**config.mk**
```make
export PLATFORM = asap7
export DESIGN_NAME = uart_bus_bridge_flat
export DESIGN_NICKNAME = d
export VERILOG_FILES = /design/src/rtl/uart_bridge_pkg.sv /design/src/rtl/uart_bus_bridge_if.sv /design/src/rtl/bridge_shift32.sv /design/src/rtl/uart_bus_bridge.sv /design/src/flat_wrapper.sv
export SDC_FILE = /design/constraint.sdc
export NUM_CORES = 1
export LEC_CHECK = 0
export ABC_AREA = 1
export BUFFER_PORTS_ARGS = -buffer_cell BUFx3_ASAP7_75t_R
export CAP_MARGIN = 20
export CORE_MARGIN = 1.2
export CORE_UTILIZATION = 54
export CORNER = BC
export CTS_CLUSTER_DIAMETER = 30
export DETAILED_ROUTE_END_ITERATION = 12
export GPL_ROUTABILITY_DRIVEN = 0
export GPL_TIMING_DRIVEN = 0
export PLACE_DENSITY = 0.83
export SETUP_SLACK_MARGIN = 2.0
export SLEW_MARGIN = 20
export SYNTH_ARGS = -nofsm -noshare
export SYNTH_HDL_FRONTEND = slang
export SYNTH_SLANG_ARGS = --single-unit
```
**constraint.sdc**
```tcl
# times in ps, capacitances in fF
create_clock -name clk -period 227 [get_ports clk]
set_input_delay 22.7 -clock clk [delete_from_list [all_inputs] [get_ports clk]]
set_output_delay 22.7 -clock clk [all_outputs]
set_load 1 [all_outputs]
```
**src/rtl/uart_bridge_pkg.sv**
```systemverilog
// Shared types and byte codes for the UART-to-bus debug bridge.
// The CHK state exists only when UART_BRIDGE_CHECKSUM_EN is defined.
package uart_bridge_pkg;

    typedef enum logic [2:0] {
        IDLE,
        ADDR,
        DATA,
`ifdef UART_BRIDGE_CHECKSUM_EN
        CHK,
`endif
        BUS_WR,
        BUS_RD,
        SEND
    } bridge_state_e;

    localparam logic [7:0] CMD_WRITE = 8'h57;
    localparam logic [7:0] CMD_READ  = 8'h52;
    localparam logic [7:0] RSP_ACK   = 8'h4B;
    localparam logic [7:0] RSP_BAD   = 8'h3F;
    localparam logic [7:0] RSP_ERR   = 8'h45;

endpackage

```
**src/rtl/uart_bus_bridge_if.sv**
```systemverilog
// UART byte stream and CPU data bus signals seen by the bridge.
// master = bridge side, slave = UART/bus side.
interface uart_bus_bridge_if;
    logic [7:0]  rx_data_i;
    logic        rx_valid_i;
    logic [7:0]  tx_data_o;
    logic        tx_valid_o;
    logic        tx_ready_i;
    logic [31:0] bus_addr_o;
    logic [31:0] bus_wdata_o;
    logic        bus_we_o;
    logic [3:0]  bus_wstrb_o;
    logic [31:0] bus_rdata_i;
    logic        bus_busy_o;
    logic        overrun_o;

    modport master (
        input  rx_data_i, rx_valid_i, tx_ready_i, bus_rdata_i,
        output tx_data_o, tx_valid_o, bus_addr_o, bus_wdata_o,
               bus_we_o, bus_wstrb_o, bus_busy_o, overrun_o
    );

    modport slave (
        output rx_data_i, rx_valid_i, tx_ready_i, bus_rdata_i,
        input  tx_data_o, tx_valid_o, bus_addr_o, bus_wdata_o,
               bus_we_o, bus_wstrb_o, bus_busy_o, overrun_o
    );
endinterface

```
**src/rtl/bridge_shift32.sv**
```systemverilog
// 32-bit MSB-first byte shift-in register with a 2-bit byte counter.
// done is high on the load that completes the fourth byte.
module bridge_shift32 (
    input  logic        clk,
    input  logic        reset,
    input  logic        clr,
    input  logic        load,
    input  logic [7:0]  byte_in,
    output logic [31:0] value,
    output logic        done
);

    logic [1:0] cnt;

    always_ff @(posedge clk) begin
        if (reset || clr) begin
            value <= 32'h0;
            cnt   <= 2'd0;
        end else if (load) begin
            value <= {value[23:0], byte_in};
            cnt   <= cnt + 2'd1;
        end
    end

    assign done = load && (cnt == 2'd3);

endmodule

```
**src/rtl/uart_bus_bridge.sv**
```systemverilog
// UART byte-command to 32-bit bus initiator ('W' write, 'R' read).
// Define UART_BRIDGE_CHECKSUM_EN to require an XOR checksum byte on writes.
module uart_bus_bridge
    import uart_bridge_pkg::*;
#(
    parameter int READ_LATENCY   = 1,
    parameter int TIMEOUT_CYCLES = 1000000
) (
    input  logic              clk,
    input  logic              reset,
    uart_bus_bridge_if.master br
);

    localparam logic [31:0] TO_LAST  = 32'(TIMEOUT_CYCLES - 1);
    localparam logic [15:0] RD_LAST  = 16'(READ_LATENCY);

    bridge_state_e state_q, state_d;

    logic        sr_clr, addr_ld, data_ld, addr_done, data_done;
    logic        rsp_ld;
    logic [7:0]  rsp_byte;
    logic [31:0] tx_buf;
    logic [1:0]  tx_cnt;
    logic [15:0] rd_cnt;
    logic [31:0] to_cnt;
    logic        is_write;
    logic        overrun_q;
    logic        rx_state, busy_state, rd_last, timeout;
`ifdef UART_BRIDGE_CHECKSUM_EN
    logic [7:0]  chk_acc;
`endif

    bridge_shift32 u_addr (
        .clk(clk), .reset(reset), .clr(sr_clr), .load(addr_ld),
        .byte_in(br.rx_data_i), .value(br.bus_addr_o), .done(addr_done)
    );

    bridge_shift32 u_data (
        .clk(clk), .reset(reset), .clr(sr_clr), .load(data_ld),
        .byte_in(br.rx_data_i), .value(br.bus_wdata_o), .done(data_done)
    );

`ifdef UART_BRIDGE_CHECKSUM_EN
    assign rx_state = (state_q == ADDR) || (state_q == DATA) || (state_q == CHK);
`else
    assign rx_state = (state_q == ADDR) || (state_q == DATA);
`endif
    assign busy_state = (state_q == BUS_WR) || (state_q == BUS_RD) || (state_q == SEND);
    assign rd_last    = (rd_cnt == RD_LAST);
    assign timeout    = (TIMEOUT_CYCLES != 0) && (to_cnt == TO_LAST) && !br.rx_valid_i;

    always_ff @(posedge clk) begin
        if (reset) state_q <= IDLE;
        else       state_q <= state_d;
    end

    always_comb begin
        state_d  = state_q;
        sr_clr   = 1'b0;
        addr_ld  = 1'b0;
        data_ld  = 1'b0;
        rsp_ld   = 1'b0;
        rsp_byte = RSP_ACK;
        case (state_q)
            IDLE: begin
                if (br.rx_valid_i) begin
                    sr_clr = 1'b1;
                    if (br.rx_data_i == CMD_WRITE || br.rx_data_i == CMD_READ) begin
                        state_d = ADDR;
                    end else begin
                        state_d  = SEND;
                        rsp_ld   = 1'b1;
                        rsp_byte = RSP_BAD;
                    end
                end
            end
            ADDR: begin
                if (timeout) begin
                    state_d = IDLE;
                end else if (br.rx_valid_i) begin
                    addr_ld = 1'b1;
                    if (addr_done) state_d = is_write ? DATA : BUS_RD;
                end
            end
            DATA: begin
                if (timeout) begin
                    state_d = IDLE;
                end else if (br.rx_valid_i) begin
                    data_ld = 1'b1;
`ifdef UART_BRIDGE_CHECKSUM_EN
                    if (data_done) state_d = CHK;
`else
                    if (data_done) state_d = BUS_WR;
`endif
                end
            end
`ifdef UART_BRIDGE_CHECKSUM_EN
            CHK: begin
                if (timeout) begin
                    state_d = IDLE;
                end else if (br.rx_valid_i) begin
                    if (br.rx_data_i == chk_acc) begin
                        state_d = BUS_WR;
                    end else begin
                        state_d  = SEND;
                        rsp_ld   = 1'b1;
                        rsp_byte = RSP_ERR;
                    end
                end
            end
`endif
            BUS_WR: begin
                state_d = SEND;
                rsp_ld  = 1'b1;
            end
            BUS_RD: begin
                if (rd_last) state_d = SEND;
            end
            SEND: begin
                if (br.tx_ready_i && tx_cnt == 2'd0) state_d = IDLE;
            end
            default: state_d = IDLE;
        endcase
    end

    always_ff @(posedge clk) begin
        if (reset) begin
            tx_buf    <= 32'h0;
            tx_cnt    <= 2'd0;
            rd_cnt    <= 16'd0;
            to_cnt    <= 32'd0;
            is_write  <= 1'b0;
            overrun_q <= 1'b0;
        end else begin
            overrun_q <= br.rx_valid_i && busy_state;

            // Single-byte responses sit in the top byte; reads load all four.
            if (rsp_ld) begin
                tx_buf <= {rsp_byte, 24'h0};
                tx_cnt <= 2'd0;
            end else if (state_q == BUS_RD && rd_last) begin
                tx_buf <= br.bus_rdata_i;
                tx_cnt <= 2'd3;
            end else if (state_q == SEND && br.tx_ready_i) begin
                tx_buf <= {tx_buf[23:0], 8'h0};
                tx_cnt <= tx_cnt - 2'd1;
            end

            rd_cnt <= (state_q == BUS_RD) ? rd_cnt + 16'd1 : 16'd0;
            to_cnt <= (rx_state && !br.rx_valid_i) ? to_cnt + 32'd1 : 32'd0;

            if (state_q == IDLE && br.rx_valid_i) is_write <= (br.rx_data_i == CMD_WRITE);
        end
    end

`ifdef UART_BRIDGE_CHECKSUM_EN
    always_ff @(posedge clk) begin
        if (reset)                                  chk_acc <= 8'h0;
        else if (state_q == IDLE && br.rx_valid_i)  chk_acc <= br.rx_data_i;
        else if (rx_state && br.rx_valid_i)         chk_acc <= chk_acc ^ br.rx_data_i;
    end
`endif

    assign br.tx_valid_o  = (state_q == SEND);
    assign br.tx_data_o   = tx_buf[31:24];
    assign br.bus_we_o    = (state_q == BUS_WR);
    assign br.bus_wstrb_o = (state_q == BUS_WR) ? 4'hF : 4'h0;
    assign br.bus_busy_o  = (state_q != IDLE);
    assign br.overrun_o   = overrun_q;

endmodule

```
**src/flat_wrapper.sv**
```systemverilog
// flat-port wrapper written by rule: the top's interface ports become plain ports
module uart_bus_bridge_flat import uart_bridge_pkg::*;
#(
    parameter int READ_LATENCY   = 1,
    parameter int TIMEOUT_CYCLES = 1000000
)
  (clk, reset, br_rx_data_i, br_rx_valid_i, br_tx_ready_i, br_bus_rdata_i, br_tx_data_o, br_tx_valid_o, br_bus_addr_o, br_bus_wdata_o, br_bus_we_o, br_bus_wstrb_o, br_bus_busy_o, br_overrun_o);
  uart_bus_bridge_if br_i ();
  input  logic clk;
  input  logic reset;
  input wire logic [$bits(br_i.rx_data_i)-1:0] br_rx_data_i;
  input wire logic [$bits(br_i.rx_valid_i)-1:0] br_rx_valid_i;
  input wire logic [$bits(br_i.tx_ready_i)-1:0] br_tx_ready_i;
  input wire logic [$bits(br_i.bus_rdata_i)-1:0] br_bus_rdata_i;
  output wire logic [$bits(br_i.tx_data_o)-1:0] br_tx_data_o;
  output wire logic [$bits(br_i.tx_valid_o)-1:0] br_tx_valid_o;
  output wire logic [$bits(br_i.bus_addr_o)-1:0] br_bus_addr_o;
  output wire logic [$bits(br_i.bus_wdata_o)-1:0] br_bus_wdata_o;
  output wire logic [$bits(br_i.bus_we_o)-1:0] br_bus_we_o;
  output wire logic [$bits(br_i.bus_wstrb_o)-1:0] br_bus_wstrb_o;
  output wire logic [$bits(br_i.bus_busy_o)-1:0] br_bus_busy_o;
  output wire logic [$bits(br_i.overrun_o)-1:0] br_overrun_o;
  assign br_i.rx_data_i = br_rx_data_i;
  assign br_i.rx_valid_i = br_rx_valid_i;
  assign br_i.tx_ready_i = br_tx_ready_i;
  assign br_i.bus_rdata_i = br_bus_rdata_i;
  assign br_tx_data_o = br_i.tx_data_o;
  assign br_tx_valid_o = br_i.tx_valid_o;
  assign br_bus_addr_o = br_i.bus_addr_o;
  assign br_bus_wdata_o = br_i.bus_wdata_o;
  assign br_bus_we_o = br_i.bus_we_o;
  assign br_bus_wstrb_o = br_i.bus_wstrb_o;
  assign br_bus_busy_o = br_i.bus_busy_o;
  assign br_overrun_o = br_i.overrun_o;
  uart_bus_bridge #(.READ_LATENCY(READ_LATENCY), .TIMEOUT_CYCLES(TIMEOUT_CYCLES)) u_core (.clk(clk), .reset(reset), .br(br_i));
endmodule
```
**asap7_excerpts/config.mk**
```make
# Some lines of asap7/config.mk
# The design's config.mk overrides what is set with ?=.
export DONT_USE_CELLS          = *x1p*_ASAP7* *xp*_ASAP7*
export DONT_USE_CELLS          += SDF* ICG*
export PLACE_DENSITY ?= 0.60
export MIN_ROUTING_LAYER       ?= M2
export MIN_CLK_ROUTING_LAYER   ?= M4
export MAX_ROUTING_LAYER       ?= M7
```
**asap7_excerpts/tech.lef**
```lef
# Some lines of asap7/lef/asap7_tech_1x_201209.lef
LAYER M1
  TYPE ROUTING ;
  DIRECTION VERTICAL ;
  PITCH 0.036 ;
  WIDTH 0.018 ;
END M1
LAYER M2
  TYPE ROUTING ;
  DIRECTION HORIZONTAL ;
  WIDTH 0.018 ;
  PITCH 0.045 0.036 ;
END M2
LAYER M3
  TYPE ROUTING ;
  DIRECTION VERTICAL ;
  PITCH 0.036 ;
  WIDTH 0.018 ;
END M3
LAYER M4
  TYPE ROUTING ;
  DIRECTION HORIZONTAL ;
  PITCH 0.048 ;
  WIDTH 0.024 ;
END M4
LAYER M5
  TYPE ROUTING ;
  DIRECTION VERTICAL ;
  PITCH 0.048 ;
  WIDTH 0.024 ;
END M5
LAYER M6
  TYPE ROUTING ;
  DIRECTION HORIZONTAL ;
  PITCH 0.064 ;
  WIDTH 0.032 ;
END M6
LAYER M7
  TYPE ROUTING ;
  DIRECTION VERTICAL ;
  PITCH 0.064 ;
  WIDTH 0.032 ;
  TYPE ROUTING ;
  DIRECTION VERTICAL ;
END M7
# Some lines of asap7/lef/asap7sc7p5t_28_R_1x_220121a.lef
SITE asap7sc7p5t
  CLASS CORE ;
  SIZE 0.054 BY 0.270 ;
END asap7sc7p5t
```
**asap7_excerpts/setRC.tcl**
```tcl
# Some lines of asap7/setRC.tcl
# Resistance in kohm and capacitance in fF, per um of wire. Final timing uses extracted values instead.
set_layer_rc -layer M2 -resistance 4.62311E-02 -capacitance 1.84542E-01
set_layer_rc -layer M3 -resistance 3.63251E-02 -capacitance 1.53955E-01
set_layer_rc -layer M4 -resistance 2.03083E-02 -capacitance 1.89434E-01
set_layer_rc -layer M5 -resistance 1.93005E-02 -capacitance 1.71593E-01
set_layer_rc -layer M6 -resistance 1.18619E-02 -capacitance 1.76146E-01
set_layer_rc -layer M7 -resistance 1.25311E-02 -capacitance 1.47030E-01
set_wire_rc -signal -resistance 3.23151E-02 -capacitance 1.73323E-01
set_wire_rc -clock -resistance 5.13971E-02 -capacitance 1.44549E-01
```
**asap7_excerpts/cells.lib**
```liberty
/* An excerpt, not the whole library; the values are those that the flow read. Cells: for some kinds
   of gate, the type with the most total area after synthesis of run 1. Some cells of the worst
   setup path after synthesis of run 1 are included. Delay tables are given for some arcs of that
   path, cut to the rows and columns near its slews and loads. The other tables are samples, cut to
   their first index points. Units and nominal conditions, the same in each file, are given once.
   Other cells, attributes and tables are omitted. */
/* asap7/lib/NLDM/asap7sc7p5t_OA_RVT_FF_nldm_211120.lib.gz */
library (asap7sc7p5t_OA_RVT_FF_nldm_211120) {
  delay_model : table_lookup;
  capacitive_load_unit (1,ff);
  leakage_power_unit : "1pW";
  time_unit : "1ps";
  voltage_unit : "1V";
  nom_temperature : 0;
  nom_voltage : 0.77;
  operating_conditions (PVT_0P77V_0C) {
    process : 1;
    temperature : 0;
    voltage : 0.77;
  }
  lu_table_template (delay_template_7x7_x1) {
    variable_1 : input_net_transition;
    variable_2 : total_output_net_capacitance;
  }
  cell (OA21x2_ASAP7_75t_R) {
    area : 0.10206;
    leakage_power () {
      value : 118.393;
    }
    pin (Y) {
      direction : output;
      function : "(A1 * B) + (A2 * B)";
      timing () {
        related_pin : "A1";
        timing_sense : positive_unate;
        timing_type : combinational;
        cell_rise (delay_template_7x7_x1) {
          index_1 ("5, 10, 20");
          index_2 ("1.44, 2.88");
          values ( \
            "15.7801, 18.3333", \
            "17.2546, 19.8084", \
            "20.0816, 22.6091" \
          );
        }
      }
    }
    pin (A1) {
      direction : input;
      capacitance : 0.618357;
      rise_capacitance : 0.61012;
      fall_capacitance : 0.618357;
    }
    pin (A2) {
      direction : input;
      capacitance : 0.64849;
      rise_capacitance : 0.64849;
      fall_capacitance : 0.648421;
    }
    pin (B) {
      direction : input;
      capacitance : 0.636321;
      rise_capacitance : 0.636321;
      fall_capacitance : 0.629252;
    }
  }
}
/* asap7/lib/NLDM/asap7sc7p5t_SIMPLE_RVT_FF_nldm_211120.lib.gz */
library (asap7sc7p5t_SIMPLE_RVT_FF_nldm_250407) {
  lu_table_template (delay_template_7x7) {
    variable_1 : input_net_transition;
    variable_2 : total_output_net_capacitance;
  }
  cell (AND2x2_ASAP7_75t_R) {
    area : 0.08748;
    pin (Y) {
      direction : output;
      function : "(A * B)";
      timing () {
        related_pin : "A";
        timing_sense : positive_unate;
        timing_type : combinational;
        cell_rise (delay_template_7x7) {
          index_1 ("20, 40, 80");
          index_2 ("1.44, 2.88");
          values ( \
            "17.3846, 19.9057", \
            "19.8962, 22.4671", \
            "23.2849, 25.939" \
          );
        }
      }
    }
    pin (A) {
      direction : input;
      capacitance : 0.565527;
      rise_capacitance : 0.565527;
      fall_capacitance : 0.554236;
    }
    pin (B) {
      direction : input;
      capacitance : 0.577011;
      rise_capacitance : 0.576139;
      fall_capacitance : 0.577011;
    }
  }
  cell (NAND2x1_ASAP7_75t_R) {
    area : 0.08748;
    cell_leakage_power : 73.0228;
    leakage_power () {
      value : 73.0228;
    }
    pin (Y) {
      direction : output;
      function : "(!A) + (!B)";
    }
    pin (A) {
      direction : input;
      capacitance : 1.07898;
      rise_capacitance : 1.07898;
      fall_capacitance : 1.04531;
    }
    pin (B) {
      direction : input;
      capacitance : 1.08055;
      rise_capacitance : 1.07894;
      fall_capacitance : 1.08055;
    }
  }
  cell (NAND2x2_ASAP7_75t_R) {
    area : 0.1458;
    pin (Y) {
      direction : output;
      function : "(!A) + (!B)";
      timing () {
        related_pin : "B";
        timing_sense : negative_unate;
        timing_type : combinational;
        cell_rise (delay_template_7x7) {
          index_1 ("20, 40");
          index_2 ("1.44, 2.88, 5.76");
          values ( \
            "10.1703, 12.9648, 17.418", \
            "13.4707, 17.103, 22.9483" \
          );
        }
      }
    }
    pin (A) {
      direction : input;
      capacitance : 2.09909;
      rise_capacitance : 2.09909;
      fall_capacitance : 2.03619;
    }
    pin (B) {
      direction : input;
      capacitance : 2.22176;
      rise_capacitance : 2.21795;
      fall_capacitance : 2.22176;
    }
  }
  cell (NOR2x1_ASAP7_75t_R) {
    area : 0.08748;
    cell_leakage_power : 45.8729;
    leakage_power () {
      value : 45.8729;
    }
    pin (Y) {
      direction : output;
      function : "(!A * !B)";
      timing () {
        related_pin : "A";
        timing_sense : negative_unate;
        timing_type : combinational;
        cell_fall (delay_template_7x7) {
          index_1 ("20, 40");
          index_2 ("0.72, 1.44, 2.88, 5.76");
          values ( \
            "10.7685, 13.0528, 16.8839, 23.7075", \
            "13.8616, 16.8677, 21.8466, 29.9675" \
          );
        }
      }
      timing () {
        related_pin : "B";
        timing_sense : negative_unate;
        timing_type : combinational;
        cell_fall (delay_template_7x7) {
          index_1 ("20, 40, 80");
          index_2 ("1.44, 2.88, 5.76");
          values ( \
            "11.4265, 15.6103, 22.5113", \
            "14.5169, 20.0074, 28.5541", \
            "18.6409, 25.8586, 37.1815" \
          );
        }
      }
    }
    pin (A) {
      direction : input;
      capacitance : 1.08944;
      rise_capacitance : 1.05275;
      fall_capacitance : 1.08944;
    }
    pin (B) {
      direction : input;
      capacitance : 1.10419;
      rise_capacitance : 1.10419;
      fall_capacitance : 1.10223;
    }
  }
}
/* asap7/lib/NLDM/asap7sc7p5t_SEQ_RVT_FF_nldm_220123.lib */
library (asap7sc7p5t_SEQ_RVT_FF_nldm_220123) {
  lu_table_template (delay_template_7x7) {
    variable_1 : input_net_transition;
    variable_2 : total_output_net_capacitance;
  }
  power_lut_template (passive_power_template_7x1) {
    variable_1 : input_transition_time;
  }
  cell (DFFHQNx1_ASAP7_75t_R) {
    area : 0.2916;
    leakage_power () {
      value : 150.698;
    }
    pin (QN) {
      direction : output;
      function : "IQN";
      timing () {
        related_pin : "CLK";
        timing_sense : non_unate;
        timing_type : rising_edge;
        cell_rise (delay_template_7x7) {
          index_1 ("5, 10");
          index_2 ("1.44, 2.88, 5.76, 11.52");
          values ( \
            "37.0862, 42.5329, 51.6495, 67.6078", \
            "38.6193, 44.0722, 53.2093, 69.1807" \
          );
        }
      }
    }
    pin (CLK) {
      direction : input;
      capacitance : 0.52201;
      rise_capacitance : 0.517449;
      fall_capacitance : 0.52201;
      internal_power () {
        when : "(!D * !QN)";
        fall_power (passive_power_template_7x1) {
          index_1 ("5, 10");
          values ( \
            "0.729938, 0.724046" \
          );
        }
      }
    }
    pin (D) {
      direction : input;
      capacitance : 0.62135;
      rise_capacitance : 0.62135;
      fall_capacitance : 0.619256;
    }
    ff (IQN,IQNN) {
      clocked_on : "CLK";
      next_state : "!D";
    }
  }
}
```
== Cells and area after synthesis of run 1, for the excerpt's cell types ==
{| class="wikitable"
|+ Cells by type
! library cell !! number !! area of all instances (um2)
|-
| DFFHQNx1 || 155 || 45.198
|-
| OA21x2 || 160 || 16.330
|-
| NOR2x1 || 85 || 7.436
|-
| NAND2x1 || 77 || 6.736
|-
| AND2x2 || 28 || 2.449
|-
| NAND2x2 || 4 || 0.583
|-
| types not in the excerpt (30) || 394 || 31.609
|-
| all cells || 903 || 110.341
|}

== Slew, load and delay along the worst setup path after synthesis of run 1 ==
No wires, ideal clock.

* Path kind: flip-flop to flip-flop
* Clock arrival at the launching flip-flop: 0.0 ps

{| class="wikitable"
|+ Arc by arc
! library cell !! pins !! edges !! input transition (ps) !! output load (fF) !! arc delay (ps)
|-
| DFFHQNx1 || CLK -> QN || rise -> rise || 0.0 || 3.43 || 42.7
|-
| NOR2x1 || A -> Y || rise -> fall || 29.0 || 1.76 || 15.7
|-
| NAND2x1 || B -> Y || fall -> rise || 17.7 || 2.80 || 16.2
|-
| NOR2x1 || B -> Y || rise -> fall || 22.2 || 2.91 || 16.2
|-
| NAND2x2 || B -> Y || fall -> rise || 22.6 || 4.61 || 16.3
|-
| NOR2x2 || B -> Y || rise -> fall || 20.2 || 3.18 || 12.0
|-
| NAND2x1 || B -> Y || fall -> rise || 18.1 || 2.83 || 16.5
|-
| NOR2x1 || B -> Y || rise -> fall || 23.4 || 2.61 || 15.5
|-
| NAND2x1 || B -> Y || fall -> rise || 18.3 || 2.32 || 15.0
|-
| AND2x2 || A -> Y || rise -> rise || 20.3 || 0.61 || 16.0
|-
| OA21x2 || A1 -> Y || rise -> rise || 6.3 || 0.62 || 14.7
|}

* Data arrival time: 196.9 ps
* Data required time: 211.9 ps
* Slack: 15.1 ps

==> reports/metrics.yaml, run 1 <==
worst_setup_path:
  worst_path_max_delay_cell: "DFFHQNx2"
  worstPathArrival_ps: 282
  worstSetupPathType: "reg -> reg"
  cpLargestDelayFamily: "simple AND/OR/NAND/NOR gates"
  worstPathCellList: "INVx3, AND3x1, BUFx6f, AND2x4, INVx6, NAND2x2, BUFx12f, NOR2x1, AO21x1, AND2x4"
  worstPathRequired_ps: 287
  rr_worst_depth: 10
  start_kind: "flip-flop"
  end_kind: "flip-flop"
  crit_top_cell: "AND2x4"
  worst-path-buf-inv: 4
  crit_path_max_fanout: 10
  cpPeakStageDelay_ps: 53
  path_depth: 10
sta:
  finalCriticalPeriod_ps: 221
  rsz0062_at_grt: "yes"
  setup_viol: 0
  finClkSkew_ps: 5.27
  post-route-period-util: 0.975
  tightest_slew_ps: 60.8
  hold_viol: 0
  setup_ws_ps: 5.70
  relSlewSlack: 0.810
  drv_slew: 0
  max_clock_freq_mhz: 4520
clocking:
  htree_levels: 4
  cts.path.max_buffers: 2
  clk_pin_slew_worst_paths_ps: 13
  numCtsBuffers: 17
  root_buffer: "BUFx4"
  clock_sinks: 155
  cts_tree: "done"
  insertion_delay_ps: 65
grt:
  grt_pass1_vias: 7629
  grt_use_total: 0.0975
  grt_overflow_total: 0
  grt_first_pass_wirelength_um: 3610
  grt_start_max_net_pins: 17
floorplan:
  start_util: 0.553
  core_area_um2: 199
  die_w_um: 16.7
  row_count: 52
  ioPinCount: 124
  die_height_um: 16.7
  die_area_um2: 279
finish:
  fin_nets: 1187
  drive_above_1_share: 0.462
  syn_to_final_growth_pct: 25.2
  antenna_cells: 0
  instances_no_fill: 1260
synth:
  yosys-top-cells-area: "DFFHQNx1, OA21x2, NOR2x1"
  yosys_warnings: 1
  synth_area_per_cell_um2: 0.122
  synth_top_area_share: 0.410
  synth_area_leader_cell: "DFFHQNx1"
  synthArstFlopShare: 0
  synth_most_common_cell: "OA21x2"
  synth_nets: 947
  seq_area_frac_synth: 0.410
  netlist_top_cells_count: "OA21x2, DFFHQNx1, INVx1"
  synth_flop_cell: "DFFHQNx1"
  synth_cell_types: 36
  netlist_area_um2: 110
  syn_inst: 903
  synth-seq-cells: 155
status:
  status: "finished, final reports clean"
power:
  ir_drop_uv: 8820
  power_leakage_nw: 95.5
  total_power_mw: 3.48
  power.density_nw_per_um2: 25200
placement:
  io_buffers: 121
  hpwlAfterDp_um: 1550
  place_ws_ps: -2.49
  dp.cells: 1128
routing:
  wl_um: 2280
  drc_errors: 0
  viasPerCell: 6.59
  firstDrtPassIters: 4
  dr_wl_m4_um: 200
  wl_m3_um: 1120
  wl_per_cell_um: 1.81
  drt_first_iter_violations: 166
  wl_m2_um: 882
  ant_nets: 0
  vias: 8304
hold_path:
  holdPathStages: 5
  min_path_type: "in -> reg"
run:
  maxCapViolations: 0
==> per-stage QoR <==
stage | instance area [um^2] | util | setup TNS (ps) | hold WS (ps)
after floorplan | 110 | - | 0 | 27.9
after global placement | 124 | 0.622 | -15.4 | 39.7
after detailed placement | 124 | 0.622 | -12.8 | 39.8
after CTS | 137 | 0.687 | 0 | 0.0288
after global routing | 138 | 0.693 | -1.36 | 0.112
final | 138 | 0.693 | 0 | 1.10
==> final timing paths <==
check / from / to / slack (ps)
worst max register to register: u_core.state_q[0] / u_core.tx_buf[7] / 6
worst min register to register: u_core.to_cnt[18] / u_core.to_cnt[18] / 41
worst min-delay path: br_bus_rdata_i[28] / u_core.tx_buf[28] / 1
worst max-delay path: u_core.state_q[0] / u_core.tx_buf[7] / 6
==> routing by layer <==
layer | up-vias | global-route usage
M7 | - | 0
M2 | 4390 | 0.226
M6 | 0 | 0
M1 | 3365 | -
M5 | 2 | 0.0293
M3 | 461 | 0.195
M4 | 86 | 0.0249
==> worst register-to-register path: stages, from the launching register on <==
cell	delay (ps)
DFFHQNx2	53
INVx3	12
AND3x1	21
BUFx6f	16
AND2x4	22
INVx6	12
NAND2x2	20
BUFx12f	20
NOR2x1	9
AO21x1	18
AND2x4	14
==> timing repair <==
item | CTS | global route
endpoints found under the hold margin | 54 | 7
pin swaps | 1 | 2
hold buffers | 87 | 5
endpoints found under the setup margin | 7 | 41
setup buffers | 2 | 6
gates resized for setup | 0 | 9
==> power breakdown <==
part | total [mW] | internal [mW] | switching (mW) | leakage, nW
clock network | 1.06 | 0.583 | 0.481 | 5.30
logic | 1.13 | 0.542 | 0.588 | 64.6
registers | 1.28 | 1.23 | 0.0555 | 25.6
total | 3.48 | 2.35 | 1.12 | 95.5
==> layout make-up <==
cell class	instances	area, um^2
fillers	901	61.3
clock buffers	19	4.24
repair buffers	221	18.0
plain buffers	52	4.24
multi-input cells	542	54.2
inverters	154	6.94
well taps	104	3.03
clock inverters	13	2.25
flip-flops and latches	155	45.2
==> layout by cell type, fill, tap and decap left out, drive strengths merged, types with 9 or more instances in the layout <==
cell type,synthesis,final
AO21,43,43
INV,154,163
NAND3,10,10
OA21,160,160
OR2,9,9
AND2,32,32
AOI21,24,24
AND3,45,45
NAND2,81,81
NOR2,89,89
OAI21,12,12
BUF,52,292
DFFHQN,155,155
==> sequential cells by signal, summed over array words and instances, names as in the netlist <==
name and flops:
u_core.u_addr.value 32, u_core.u_data.cnt 2, u_core.u_data.value 32, u_core.u_addr.cnt 2, u_core.tx_buf 32, u_core.to_cnt 32
u_core.is_write 1, u_core.rd_cnt 16, u_core.tx_cnt 2, u_core.br.overrun_o 1, u_core.state_q 3
==> cells by family (layout without fill, tap and decap cells) <==
logic type      Yosys count  after routing  share of synthesized area
compound gates          258            258                      0.246
xor+xnor                  1              1                    0.00145
buf+inv                 206            459                      0.101
flops                   155            155                      0.410
simple gates            283            283                      0.242
(Power assumes the default switching activity.)
==> run 2, diff against run 1 <==
- CELL_PAD_IN_SITES_DETAIL_PLACEMENT: unset -> 1
- CELL_PAD_IN_SITES_GLOBAL_PLACEMENT: unset -> 2
- CORE_UTILIZATION: 54 -> 37
- PLACE_DENSITY: 0.83 -> 0.88
==> run 2 against run 1 <==
Flip-flop and latch count stayed put. Utilization is 21 points lower. Critical path depth stayed put. Power is 2.0% higher. Clock power is 5% higher. Register-to-register slack hardly changed. Die area is 39% higher. Critical endpoint is now u_core.tx_buf[6]. Largest cell class unchanged. Largest power group unchanged.
==> reports/metrics.yaml, run 2 (synthesis gave the netlist of run 1 again) <==
clocking:
  root_buffer: "BUFx4"
  cts_tree: "done"
  numCtsBuffers: 17  # unchanged
  htree_levels: 4  # unchanged
  clk_pin_slew_worst_paths_ps: 15  # about the same
  cts.path.max_buffers: 2  # unchanged
  clock_sinks: 155  # unchanged
  insertion_delay_ps: 65  # about the same
sta:
  max_clock_freq_mhz: 4510  # -0.26%
  finClkSkew_ps: 6.77  # +1.50 ps
  hold_viol: 0  # unchanged
  finalCriticalPeriod_ps: 222  # +0.583 ps
  setup_viol: 0  # unchanged
  rsz0062_at_grt: "yes"
  tightest_slew_ps: 55.7  # -5.17 ps
  drv_slew: 0  # unchanged
  relSlewSlack: 0.826  # +0.0162
  post-route-period-util: 0.977  # +0.00257
routing:
  drt_first_iter_violations: 158  # -4.8%
  vias: 8342  # +0.46%
  wl_um: 2520  # +10%
  wl_per_cell_um: 1.95  # +7.4%
  viasPerCell: 6.44  # -2.3%
  wl_m3_um: 1210  # +8.3%
  ant_nets: 0  # unchanged
  wl_m2_um: 1080  # +22%
  drc_errors: 0  # unchanged
  dr_wl_m4_um: 148  # -26%
  firstDrtPassIters: 4  # unchanged
status:
  status: "finished, final reports clean"
worst_setup_path:
  start_kind: "flip-flop"
  worstPathArrival_ps: 283  # +2 ps
  worstPathRequired_ps: 288  # about the same
  end_kind: "flip-flop"
  crit_path_max_fanout: 10  # unchanged
  worstSetupPathType: "reg -> reg"
grt:
  grt_start_max_net_pins: 17  # unchanged
  grt_first_pass_wirelength_um: 3950  # +9.4%
  grt_use_total: 0.0784  # -0.0191
  grt_pass1_vias: 7967  # +4.4%
  grt_overflow_total: 0  # unchanged
floorplan:
  die_height_um: 19.7  # +18%
  row_count: 63  # +21%
  core_area_um2: 293  # +47%
  die_w_um: 19.7  # +18%
  start_util: 0.377  # -0.177
  ioPinCount: 124  # unchanged
  die_area_um2: 387  # +39%
run:
  maxCapViolations: 0  # unchanged
finish:
  multi_input_area_um2: 54.5  # +0.48%
  antenna_cells: 0  # unchanged
  final_cell_area_um2: 141  # +1.9%
  drive_above_1_share: 0.473  # +0.0111
  fin_nets: 1200  # +1.1%
  seq_area_um2: 45.3  # about the same
  syn_to_final_growth_pct: 27.6
  final_common_cell: "OA21x2"
  fillers: 2031  # +130%
  layout_common_cells: "OA21x2, DFFHQNx1, INVx1, BUFx2, BUFx3"
power:
  power.density_nw_per_um2: 25200  # about the same
  total_power_mw: 3.55  # +2.0%
  power_leakage_nw: 97.1  # +1.7%
  ir_drop_uv: 7530  # -15%
hold_path:
  min_path_type: "in -> reg"
placement:
  io_buffers: 121  # unchanged
  hpwlAfterDp_um: 1780  # +15%
  dpl_cell_area_um2: 125  # +0.52%
-- run 2: changes by cell type in the layout (fill, tap and decap cells not counted), moves of 3 or more --
cell	change
BUFx2	+8
BUFx3	+3
INVx3	-3
BUFx6f	+3
-- run 2: layout make-up --
class | count | area share
clock inverters | 11 | 0.0177
well taps | 126 | 0.0261
multi-input cells | 542 | 0.387
plain buffers | 52 | 0.0310
flip-flops and latches | 155 | 0.321
inverters | 154 | 0.0493
repair buffers | 234 | 0.136
clock buffers | 21 | 0.0323
-- run 2: where the power goes --
group	leakage (nW)	switching (mW)	internal, mW
clock	5.50	0.496	0.614
combinational	66.0	0.600	0.556
sequential	25.7	0.0550	1.23
-- run 2: worst max-delay path, cell delays in order, from the launching register on --
cell      delay [ps]
DFFHQNx2          53
INVx3             12
AND3x1            21
BUFx6f            16
AND2x4            20
INVx6              9
NAND2x2           22
BUFx12f           20
NOR2x1             7
AO21x1            18
AND2x4            14
-- run 2: final timing paths --
path / from / to / slack (ps) / depth (start not counted)
max: u_core.state_q[0] / u_core.tx_buf[6] / 5 / 10
max reg2reg: u_core.state_q[0] / u_core.tx_buf[6] / 5 / 10
min reg2reg: u_core.to_cnt[18] / u_core.to_cnt[18] / 41 / 1
min: br_bus_rdata_i[16] / u_core.tx_buf[16] / 2 / 4
-- run 2: timing repair --
action	in CTS	in global routing
hold endpoints to repair	54	6
cloned	0	1
setup buffers	1	10
gates resized for setup	3	16
hold buffers	96	5
pin swaps	1	7
setup endpoints to repair	13	58
-- run 2: per-layer routing --
layer	GRT usage	share of wire	vias to the layer above
M5	0.0235	0.035	0
M1	-	-	3390
M6	0	0	0
M2	0.183	0.43	4563
M3	0.159	0.48	312
M7	0	0	-
M4	0.0158	0.059	77
-- run 2: through the flow --
step	setup WS, ps	instances	hold slack (ps)	TNS (ps)	utilization
finish	5.12	1295	2.28	0	0.481
CTS	2.97	1279	0.0213	0	0.474
detailed placement	-5.41	1150	40.2	-33.6	0.425
global placement	-5.38	1150	39.8	-33.9	0.425
floorplan	15.1	903	27.9	0	-
global route	-0.676	1295	0.104	-1.17	0.481
